File: config.mk
export PLATFORM = ihp-sg13g2
export DESIGN_NAME = hit_count_accum
export DESIGN_NICKNAME = d
export VERILOG_FILES = /design/src/rtl/hit_count_accum.sv
export SDC_FILE = /design/constraint.sdc
export NUM_CORES = 1
export LEC_CHECK = 0
export BUFFER_PORTS_ARGS = -buffer_cell sg13g2_buf_4
export CAP_MARGIN = 20
export CORE_MARGIN = 35
export CORE_UTILIZATION = 35
export CTS_CLUSTER_SIZE = 5
export DETAILED_ROUTE_END_ITERATION = 6
export PLACE_DENSITY_LB_ADDON = 0.15
export SETUP_SLACK_MARGIN = 0.15
export SLEW_MARGIN = 20
export SYNTH_ARGS = -nofsm -noshare
export SYNTH_HDL_FRONTEND = slang
export SYNTH_SLANG_ARGS = --single-unit
File: constraint.sdc
create_clock -name clk -period 4.03 [get_ports clk]
set_input_delay 0.2015 -clock clk [delete_from_list [all_inputs] [get_ports clk]]
set_output_delay 0.2015 -clock clk [all_outputs]
set_load 0.05 [all_outputs]
File: src/rtl/hit_count_accum.sv
// Per-frame hit accumulator: sums WORDS_PER_FRAME word hit counts with saturation,
// reports the total, an over-limit flag and a truncation flag one cycle after frame end.
module hit_count_accum #(
   parameter int unsigned WORDS_PER_FRAME = 8,
   parameter int unsigned CNT_W           = 8
) (
   input  logic             clk,
   input  logic             rstn,
   input  logic             frame_start,
   input  logic             in_valid,
   input  logic [6:0]       in_count,
   input  logic [CNT_W-1:0] occ_limit,
   output logic             out_valid,
   output logic [CNT_W-1:0] out_count,
   output logic             out_over,
   output logic             out_err,
   output logic             busy
);

   localparam int unsigned WC_W  = $clog2(WORDS_PER_FRAME + 1);
   localparam int unsigned SUM_W = ((CNT_W > 7) ? CNT_W : 7) + 1;
   localparam logic [SUM_W-1:0] SAT_MAX = {{(SUM_W - CNT_W){1'b0}}, {CNT_W{1'b1}}};
   localparam logic [WC_W-1:0]  LAST_WORD = WC_W'(WORDS_PER_FRAME - 1);

   typedef enum logic [0:0] {StIdle, StAccum} state_e;

   state_e           state_q, state_d;
   logic [CNT_W-1:0] acc_q, acc_d;
   logic [WC_W-1:0]  wc_q, wc_d;
   logic [CNT_W-1:0] limit_q, limit_d;
   logic [CNT_W-1:0] out_count_q, out_count_d;
   logic             out_over_q, out_over_d;
   logic             out_err_q, out_err_d;
   logic             out_valid_q, out_valid_d;
   logic [CNT_W-1:0] acc_sum, first_sum;
   logic             last_word;

   // Wide enough that in_count up to 127 cannot wrap before the clamp.
   function automatic logic [CNT_W-1:0] sat_add(input logic [CNT_W-1:0] a,
                                                input logic [6:0] b);
      logic [SUM_W-1:0] s;
      s = SUM_W'(a) + SUM_W'(b);
      if (s > SAT_MAX) s = SAT_MAX;
      return s[CNT_W-1:0];
   endfunction

   assign acc_sum   = sat_add(acc_q, in_count);
   assign first_sum = sat_add('0, in_count);
   assign last_word = in_valid && (wc_q == LAST_WORD);

   always_comb begin
      state_d     = state_q;
      acc_d       = acc_q;
      wc_d        = wc_q;
      limit_d     = limit_q;
      out_count_d = out_count_q;
      out_over_d  = out_over_q;
      out_err_d   = out_err_q;
      out_valid_d = 1'b0;
      unique case (state_q)
         StIdle: begin
            if (frame_start) begin
               state_d = StAccum;
               acc_d   = in_valid ? first_sum : '0;
               wc_d    = in_valid ? WC_W'(1) : '0;
               limit_d = occ_limit;
            end
         end
         StAccum: begin
            if (last_word) begin
               out_valid_d = 1'b1;
               out_count_d = acc_sum;
               out_over_d  = acc_sum > limit_q;
               out_err_d   = 1'b0;
               // The word completing this frame is consumed; a coincident start begins empty.
               if (frame_start) begin
                  acc_d   = '0;
                  wc_d    = '0;
                  limit_d = occ_limit;
               end else begin
                  state_d = StIdle;
               end
            end else if (frame_start) begin
               out_valid_d = 1'b1;
               out_count_d = acc_q;
               out_over_d  = acc_q > limit_q;
               out_err_d   = 1'b1;
               acc_d       = in_valid ? first_sum : '0;
               wc_d        = in_valid ? WC_W'(1) : '0;
               limit_d     = occ_limit;
            end else if (in_valid) begin
               acc_d = acc_sum;
               wc_d  = wc_q + 1'b1;
            end
         end
         default: state_d = StIdle;
      endcase
   end

   always_ff @(posedge clk or negedge rstn) begin
      if (!rstn) begin
         state_q     <= StIdle;
         acc_q       <= '0;
         wc_q        <= '0;
         limit_q     <= '0;
         out_count_q <= '0;
         out_over_q  <= 1'b0;
         out_err_q   <= 1'b0;
         out_valid_q <= 1'b0;
      end else begin
         state_q     <= state_d;
         acc_q       <= acc_d;
         wc_q        <= wc_d;
         limit_q     <= limit_d;
         out_count_q <= out_count_d;
         out_over_q  <= out_over_d;
         out_err_q   <= out_err_d;
         out_valid_q <= out_valid_d;
      end
   end

   assign out_valid = out_valid_q;
   assign out_count = out_count_q;
   assign out_over  = out_over_q;
   assign out_err   = out_err_q;
   assign busy      = (state_q == StAccum);

endmodule

==> metrics.csv, run 1 <==
metric,value,unit
Pwr Total,954,µW
critical path cell sequence,nand3_1 -> a221oi_1 -> nor2_1 -> nor4_2 -> a21oi_2 -> a21oi_1 -> nor3_1 -> a21oi_1 -> a22oi_1 -> a221oi_1,
Mean Syn Cell Area,13.6,µm²
total track usage,4.05,%
VDD IR max,0.00125,V
CTS hold repair buffers,0,
Clock Path Buffers,2,
Seq pwr share,52.8,%
Clock Power Share,16.3,%
First-pass DRT Iterations,4,
Net Switching,280,µW
vias per cell,6.40,
final antenna-violating net count,0,
CTS Root Buffer Type,buf_4,
Pins Over Slew Limit,0,
Synth top area share,38.2,%
Synth warnings,1,
switching share of power,29.4,%
CTS buffer count,9,
FF-to-FF End,out_over$_DFFE_PN0P_,
pwr dens,204,nW/µm²
Leak Pwr,412,nW
Starting DRT DRC Count,84,
CP max stage cell,a221oi_1,
postcts setup bufs,0,
CTS tree,done,
critical path endpoint category,register,
Layout area overhead,13.8,%
sequential area share after synthesis,38.2,%
Nets,367,
CP endpoint,out_over$_DFFE_PN0P_,
vias in the first global route,2310,
initial antenna violation count,0,
post-synthesis simple-gate area fraction,24.1,%
unrepaired setup endpoints after global routing,false,
crit path launch,acc_q[0]$_DFFE_PN0P_,
DRC,0,
max-cap violations,0,
via count,2216,
critical path startpoint category,register,
R2R depth,10,
I/O pin cnt,31,
Final Wtd Congestion,0.478,
Worst Slack Setup Final,2.08,ns
die span in x,178,µm
Worst R2R Setup Slack,2.08,ns
Clock Latency Late Sink,0.22,ns
Clock Skews,0.00287,ns
Synth cell types,31,
combinational family with the most area after synthesis,compound AO/OA/AOI/OAI gates,
Syn Nets,320,
"wirelength, routed",9.18,mm
Final Hold Vio Count,0,
largest net degree at the start of global routing,9,
WP data required,4.12,ns
cell row count,27,
hold crit path type,input port to register,
cells after synthesis,301,
H-tree Lvls,3,
Synth area leader,dfrbpq_1,
PortBufs,30,
Antenna Cells,0,
CP Max Fanout,8,
worst slack at placement,2.06,ns
Setup-failing EPs final,0,
CTS sink cnt,32,
actual slew at the worst max-slew pin,0.471,ns
first-pass GRT wire length,14.5,mm
cts repair resizes,0,
multiplexer share of the synthesized area,1.33,%
die area,31800,µm²
xor and xnor area share after synthesis,5.31,%
hpwl dp,7.44,mm
setup TNS,0,ns
Syn Std Cell Area,4100,µm²
Final Cycle Share,48.3,%
status,"finished, final reports clean",
WL per Instance,26.5,µm
core area,11000,µm²
clock slew at reported path FFs,0.04,ns
clock period minus worst slack,1.95,ns
main area contributors after synthesis,"dfrbpq_1 (38%), a21oi_1 (7.7%), nand2_1 (6.9%)",
critical register-to-register path startpoint,acc_q[0]$_DFFE_PN0P_,
post-layout util,42.3,%
Tap Cells,0,
share of cells above drive strength 1,13.3,%
compound-gate portion of the synthesized area,24.6,%
critical path data arrival time,2.03,ns
power share of the combinational group,30.9,%
Congestion Overflow GR,0,
total internal power,673,µW
Slew headroom,81.2,%
pins over their fanout limit,0,
Max stage delay on crit path,0.43,ns
Max Freq,514,MHz
Seq cells post-synth,32,
crit path kind,register to register,
Die Y,178,µm
Initial Util,37.2,%
[metal layers]
metal   vias up  track usage [%]  wire, µm
Metal1     1161                -         -
Metal2      992             9.62      4870
Metal3       61             6.84      4090
Metal4        2           0.0418       210
Metal5        -                0        15
[per-stage QoR]
step / hold WS [ns] / cells / cell area, µm²
after floorplan: 0.264 / 301 / 4100
after global placement: 0.277 / 337 / 4540
after detailed placement: 0.286 / 337 / 4540
after CTS: 0.114 / 346 / 4670
after global routing: 0.107 / 346 / 4670
final: 0.127 / 346 / 4670
[power groups by stage]
stage               combinational (mW)  sequential, mW  clock [mW]
finish                           0.295           0.503       0.156
global route                     0.325           0.507       0.178
CTS                              0.297           0.504       0.162
detailed placement               0.296           0.508           0
global placement                 0.294           0.508           0
floorplan                        0.190           0.527           0
[state kept, by name (all words and copies together), names as in the netlist]
signal and count:
out_count 8, busy 1, out_err 1, wc_q 4, out_valid 1, out_over 1, limit_q 8, acc_q 8
[layout make-up]
type,instances,area [µm²]
Clock buffer,9,131
Fill cell,736,6360
Multi-Input combinational cell,233,2270
Inverter,23,125
Sequential cell,32,1570
Timing Repair Buffer,49,573
[worst max-delay path, delay by kind of cell, from the launching register on]
family	cells	cell delay (ns)
AOI/OAI and AO/OA	6	0.93
and+or+nand+nor	4	0.61
DFF	1	0.26
[layout by cell type (no fill, tap or decap)]
cell / count
nand2_1: 39
and2_1: 5
nand3b_1: 2
nor2_2: 1
o21ai_1: 26
buf_4: 39
xor2_1: 4
a21o_1: 11
inv_1: 23
nand3_1: 7
or2_1: 2
a221oi_1: 8
a21oi_1: 35
nor3_1: 10
a21oi_2: 3
a22oi_1: 13
nand2_2: 1
nor4_2: 1
or3_1: 3
dfrbpq_1: 32
nand4_1: 4
nor4_1: 1
mux2_1: 3
nor2b_1: 2
nor2_1: 30
nand2b_1: 10
xnor2_1: 11
a21o_2: 1
buf_1: 19
[worst min-delay path by stage]
| stage | from | to | slack, ns | cells after the start |
|---|---|---|---|---|
| detailed placement | wc_q[2]$_DFFE_PN0P_ | wc_q[3]$_DFFE_PN0P_ | 0.29 | 1 |
| floorplan | wc_q[3]$_DFFE_PN0P_ | wc_q[3]$_DFFE_PN0P_ | 0.26 | 2 |
| CTS | frame_start | wc_q[1]$_DFFE_PN0P_ | 0.11 | 2 |
| global placement | wc_q[3]$_DFFE_PN0P_ | wc_q[3]$_DFFE_PN0P_ | 0.28 | 2 |
| global route | frame_start | wc_q[1]$_DFFE_PN0P_ | 0.11 | 2 |
| finish | frame_start | wc_q[1]$_DFFE_PN0P_ | 0.13 | 2 |
[synthesized netlist by cell type]
cell,count
nor2b_1,2
nor3_1,10
a21o_1,11
xnor2_1,11
nor2_1,30
and2_1,5
inv_1,23
or3_1,3
nand3_1,7
nand4_1,4
buf_1,7
o21ai_1,26
buf_2,3
dfrbpq_1,32
a21oi_1,35
buf_8,2
nand2_2,1
a21oi_2,3
nand2_1,39
or2_1,2
nor2_2,1
a21o_2,1
a22oi_1,13
a221oi_1,8
buf_4,1
nand2b_1,10
mux2_1,3
nand3b_1,2
nor4_2,1
nor4_1,1
xor2_1,4
[kinds of logic (layout without fill, tap and decap cells)]
family / Yosys count / count (layout)
multiplexers: 3 / 3
XOR/XNOR: 15 / 15
AO/OA/AOI/OAI: 97 / 97
AND/OR/NAND/NOR: 118 / 118
flip-flops: 32 / 32
buffers and inverters: 36 / 81
Note: power is estimated with default switching activity, not from simulation.
==> run 2, diff against run 1 <==
clock period = 1.7 ns   (was 4.03 ns; I/O delays follow)
==> run 2 against run 1 <==
Effect of this change: register-to-register slack got worse by 2.0 ns; flip-flop and latch count stayed put; die area unchanged; global-route usage grew 0.093 points; critical path type unchanged.
==> metrics.csv, run 2 (synthesis gave the netlist of run 1 again) <==
metric,value,unit,change
Tap Cells,0,,unchanged
Antenna Cells,0,,unchanged
hpwl dp,7.40,mm,-0.58%
WL per Instance,26.5,µm,-0.14%
crit path launch,acc_q[2]$_DFFE_PN0P_,,
hold depth,3,,+1
Nets,386,,+5.2%
crit path kind,register to register,,
Final Cell Area,4950,µm²,+6.1%
"commonest cells after routing, fill and taps aside","buf_4 (39), nand2_1 (37), buf_1 (32), nor2_1 (29), dfrbpq_1 (29)",,
Slew headroom,81.6,%,+0.36 points
Max Freq,615,MHz,+20%
Leak Pwr,397,nW,-3.6%
CTS buffer count,9,,unchanged
CP Max Fanout,7,,-1
Final Hold Vio Count,0,,unchanged
hold crit path type,input port to register,,
share of cells above drive strength 1,20.0,%,+6.7 points
"commonest non-fill, non-tap cell in the layout",buf_4,,
Clock Latency Late Sink,0.23,ns,about the same
core area,11000,µm²,unchanged
final antenna-violating net count,0,,unchanged
FF-to-FF End,out_over$_DFFE_PN0P_,,
unrepaired setup endpoints after global routing,true,,
I/O pin cnt,31,,unchanged
DRC,0,,unchanged
Final Wtd Congestion,0.476,,-0.25%
vias per cell,6.30,,-1.7%
R2R depth,11,,+1
CTS tree,done,,
Die Y,178,µm,unchanged
critical register-to-register path startpoint,acc_q[2]$_DFFE_PN0P_,,
CTS sink cnt,32,,unchanged
pwr dens,479,nW/µm²,+130%
placed inst area,4570,µm²,+0.68%
"CP delay by family, top",compound AO/OA/AOI/OAI gates,,
Clock Path Buffers,2,,unchanged
VDD IR max,0.00569,V,+360%
Pins Over Slew Limit,0,,unchanged
cell row count,27,,unchanged
final hold slack,0.0156,ns,-0.111 ns
PortBufs,30,,unchanged
WP data required,1.80,ns,-2.32 ns
via count,2298,,+3.7%
clock slew at reported path FFs,0.05,ns,about the same
pins over their fanout limit,0,,unchanged
Worst Slack Setup Final,0.0740,ns,-2.01 ns
die area,31800,µm²,unchanged
Worst path depth,11,,+1
status,"finished, final reports clean",,
Initial Util,37.2,%,unchanged
H-tree Lvls,3,,unchanged
critical path endpoint category,register,,
critical path cell sequence,a21oi_1 -> a221oi_1 -> buf_2 -> o21ai_1 -> nand2_2 -> xnor2_1 -> a21oi_2 -> nor3_1 -> a21oi_2 -> a22oi_1 -> a221oi_1,,
critical path data arrival time,1.73,ns,-0.30 ns
Hold Path End,limit_q[7]$_DFFE_PN0P_,,
first-pass GRT wire length,14.9,mm,+2.3%
CTS Root Buffer Type,buf_4,,
Final Cycle Share,95.6,%,+47 points
Congestion Overflow GR,0,,unchanged
max-cap violations,0,,unchanged
First-pass DRT Iterations,4,,unchanged
vias in the first global route,2326,,+0.69%
Clock Skews,0.00797,ns,+0.00509 ns
initial antenna violation count,0,,unchanged
Max stage delay on crit path,0.21,ns,-0.22 ns
Worst R2R Setup Slack,0.07,ns,-2.01 ns
"wirelength, routed",9.67,mm,+5.3%
clock period minus worst slack,1.63,ns,-0.320 ns
largest net degree at the start of global routing,9,,unchanged
buffers and inverters on the worst path,1,,+1
critical path startpoint category,register,,
CP max stage cell,dfrbpq_2,,
Layout area overhead,20.7,%,
Starting DRT DRC Count,97,,+15%
actual slew at the worst max-slew pin,0.462,ns,-0.00906 ns
worst slack at placement,-0.0338,ns,-2.09 ns
Setup-failing EPs final,0,,unchanged
min-delay src,occ_limit[7],,
total track usage,4.15,%,+0.093 points
die span in x,178,µm,unchanged
==> run 2: cell types whose count changed in the layout (fill, tap and decap cells not counted), sizes merged <==
| cell | delta |
|---|---|
| buf | +16 |
| dlygate4sd3 | +3 |
==> run 2: area by class of cell <==
class / instances / area, µm²
multi-input combinational: 233 / 2380
clock buffer: 9 / 131
fill: 723 / 6070
sequential: 32 / 1570
inverter: 23 / 125
timing repair buffer: 68 / 744
==> run 2: worst max-delay path by stage <==
stage / to
final: out_over$_DFFE_PN0P_
after global routing: out_over$_DFFE_PN0P_
after global placement: out_over$_DFFE_PN0P_
after detailed placement: out_over$_DFFE_PN0P_
after floorplan: out_over$_DFFE_PN0P_
after CTS: out_over$_DFFE_PN0P_
==> run 2: where the power goes <==
part | switching [mW] | total [mW] | internal (mW)
combinational | 0.478 | 0.790 | 0.312
sequential | 0.0623 | 1.20 | 1.13
clock | 0.190 | 0.384 | 0.193
total | 0.730 | 2.37 | 1.64
==> run 2: routing by layer <==
metal	global-route usage (%)	up-vias	routed length, µm
Metal3	6.67	36	4130
Metal4	0	0	139
Metal1	-	1207	-
Metal2	10.3	1055	5410
Metal5	0	-	0
==> run 2: repair_timing <==
| action | CTS | global route |
|---|---|---|
| setup endpoints to repair | 11 | 13 |
| setup buffers | 8 | 4 |
| resized for setup | 15 | 11 |
| pin swaps | 10 | 10 |
| hold endpoints to repair | 0 | 3 |
| hold buffers | 0 | 3 |
==> run 2: worst reg2reg max path, delay by kind of cell (launching register included) <==
kind                      cells  stage delay [ns]
DFF                           1             0.21
AOI/OAI and AO/OA             7             0.72
and+or+nand+nor               2             0.27
buffers and inverters         1             0.13
xor gates and xnor gates      1             0.18
==> run 2: stage by stage <==
stage | setup TNS (ns) | total power, mW | std cells | util (%)
finish | 0 | 2.37 | 365 | 44.9
global route | -0.0913 | 2.50 | 365 | 44.9
CTS | 0 | 2.34 | 358 | 43.8
detailed placement | -0.0338 | 1.91 | 341 | 41.4
global placement | 0 | 1.91 | 341 | 41.4
floorplan | 0 | 1.70 | 301 | -
==> run 3, diff against run 2 <==
REMOVE_ABC_BUFFERS = 1   (was unset)
clock period = 1.3 ns   (was 1.7 ns; I/O delays follow)
==> run 3 against run 2 <==
Effect of this change: the run now ends with negative setup slack unresolved; first-iteration DRC count down 18%; die area unchanged; combinational power up 48%; worst hold slack better by 0.013 ns; critical path type unchanged.
==> metrics.csv, run 3 (synthesis gave the netlist of run 1 again) <==
metric,value,unit,change
status,"complete, but fails checks",,
failing checks,negative setup slack,,
Worst R2R Setup Slack,-0.26,ns,-0.33 ns
Nets,438,,+13%
hold crit path type,input port to register,,
Sequential Area,1570,µm²,-0.12%
Final Hold Vio Count,0,,unchanged
clock slew at reported path FFs,0.04,ns,about the same
pins over their fanout limit,0,,unchanged
I/O pin cnt,31,,unchanged
multi-input logic area,2400,µm²,+1.1%
Max Freq,642,MHz,+4.4%
CTS buffer count,9,,unchanged
R2R depth,9,,-2
"commonest cells after routing, fill and taps aside","buf_1 (78), buf_4 (39), nand2_1 (35), dfrbpq_1 (30), nor2_1 (27)",,
Clock Skews,0.00251,ns,-0.00545 ns
Final Wtd Congestion,0.481,,+0.90%
Seq pwr share,48.6,%,-1.9 points
CTS tree,done,,
Final Cycle Share,120,%,+24 points
post-layout util,48.7,%,+3.8 points
Tap Cells,0,,unchanged
Final Cell Area,5370,µm²,+8.5%
First-pass DRT Iterations,4,,unchanged
initial antenna violation count,0,,unchanged
Setup-failing EPs final,17,,+17
Net Switching,967,µW,+32%
total track usage,4.35,%,+0.20 points
FF-to-FF End,acc_q[0]$_DFFE_PN0P_,,
largest net degree at the start of global routing,9,,unchanged
switching share of power,30.2,%,-0.62 points
crit path launch,acc_q[0]$_DFFE_PN0P_,,
Slew headroom,85.6,%,+4.0 points
clock period minus worst slack,1.56,ns,-0.0688 ns
vias in the first global route,2541,,+9.2%
DRC,0,,unchanged
CP Max Fanout,6,,-1
WL per Instance,23.8,µm,-10%
final antenna-violating net count,0,,unchanged
cell row count,27,,unchanged
critical register-to-register path startpoint,acc_q[0]$_DFFE_PN0P_,,
critical path data arrival time,1.63,ns,-0.10 ns
die span in x,178,µm,unchanged
WP data required,1.37,ns,-0.43 ns
"commonest non-fill, non-tap cell in the layout",buf_1,,
hpwl dp,8.02,mm,+8.4%
core area,11000,µm²,unchanged
total internal power,2.24,mW,+36%
Antenna Cells,0,,unchanged
Clock Latency Late Sink,0.22,ns,about the same
WL Metal4,273,µm,+96%
share of cells above drive strength 1,19.7,%,-0.34 points
Starting DRT DRC Count,80,,-18%
WL Metal3,4.30,mm,+4.0%
Initial Util,37.2,%,unchanged
actual slew at the worst max-slew pin,0.361,ns,-0.101 ns
Pins Over Slew Limit,0,,unchanged
setup TNS,-3.13,ns,-3.13 ns
Layout area overhead,30.9,%,
unrepaired setup endpoints after global routing,true,,
Leak Pwr,379,nW,-4.7%
Clock Path Buffers,2,,unchanged
VDD IR max,0.00663,V,+17%
final hold slack,0.0282,ns,+0.0126 ns
first-pass GRT wire length,15.7,mm,+5.4%
Worst Slack Setup Final,-0.257,ns,-0.331 ns
via count,2455,,+6.8%
Congestion Overflow GR,0,,unchanged
critical path endpoint category,register,,
die area,31800,µm²,unchanged
placed inst area,4970,µm²,+8.9%
CTS sink cnt,32,,unchanged
H-tree Lvls,3,,unchanged
PortBufs,30,,unchanged
Clock Power Share,15.0,%,-1.2 points
"wirelength, routed",9.92,mm,+2.6%
Filler cells,689,,-4.7%
max-cap violations,0,,unchanged
CTS Root Buffer Type,buf_4,,
vias per cell,5.89,,-6.5%
Die Y,178,µm,unchanged
pwr dens,597,nW/µm²,+25%
crit path kind,register to register,,
power share of the combinational group,36.4,%,+3.1 points
CP endpoint,acc_q[0]$_DFFE_PN0P_,,
post-route Metal2 wirelength,5.35,mm,-1.0%
critical path startpoint category,register,,
[run 3: layout make-up]
type / count / area share (%)
sequential: 32 / 29.3
timing repair buffer: 120 / 21.2
multi-input combinational: 233 / 44.8
inverter: 23 / 2.33
clock buffer: 9 / 2.43
[run 3: power groups by stage]
| stage | registers [mW] | clock network, mW | logic, mW |
|---|---|---|---|
| after floorplan | 1.67 | 0 | 0.510 |
| after global routing | 1.57 | 0.545 | 1.28 |
| after detailed placement | 1.57 | 0 | 1.06 |
| after CTS | 1.56 | 0.501 | 1.13 |
| final | 1.56 | 0.481 | 1.17 |
| after global placement | 1.56 | 0 | 1.06 |
[run 3: per-stage QoR]
stage / setup slack [ns] / std cells / power, mW
after floorplan: -0.358 / 288 / 2.18
after CTS: -0.217 / 414 / 3.18
after detailed placement: -0.280 / 396 / 2.63
final: -0.257 / 417 / 3.20
after global placement: -0.211 / 396 / 2.62
after global routing: -0.388 / 417 / 3.40
[run 3: what timing repair did]
item	in CTS	in global routing
pin swaps	16	19
setup buffers	5	3
hold buffers	4	0
hold endpoints to repair	4	0
endpoints found under the setup margin	17	17
gates resized for setup	19	12
[run 3: critical path, cell delays in order (launching register included)]
cell and delay, ns:
dfrbpq_2 0.20, nand3_1 0.09, a221oi_1 0.14, buf_2 0.14, a21oi_2 0.07, nor4_2 0.22
a21oi_2 0.13, buf_2 0.11, and2_2 0.13, a221oi_1 0.17
[run 3: per-layer routing]
metal,part of all wire [%],GRT usage [%],up-vias
Metal1,-,-,1303
Metal2,54,10.6,1106
Metal3,43,7.12,46
Metal4,2.8,0,0
Metal5,0,0,-
[run 3: worst min-delay path by stage]
| stage | startpoint | end | slack [ns] | cells past startpoint |
|---|---|---|---|---|
| floorplan | frame_start | acc_q[7]$_DFFE_PN0P_ | 0.12 | 1 |
| global placement | occ_limit[3] | limit_q[3]$_DFFE_PN0P_ | 0.23 | 3 |
| finish | occ_limit[6] | limit_q[6]$_DFFE_PN0P_ | 0.03 | 3 |
| detailed placement | occ_limit[6] | limit_q[6]$_DFFE_PN0P_ | 0.23 | 3 |
| CTS | occ_limit[6] | limit_q[6]$_DFFE_PN0P_ | 0.006 | 3 |
| global route | occ_limit[4] | limit_q[4]$_DFFE_PN0P_ | 0.004 | 2 |
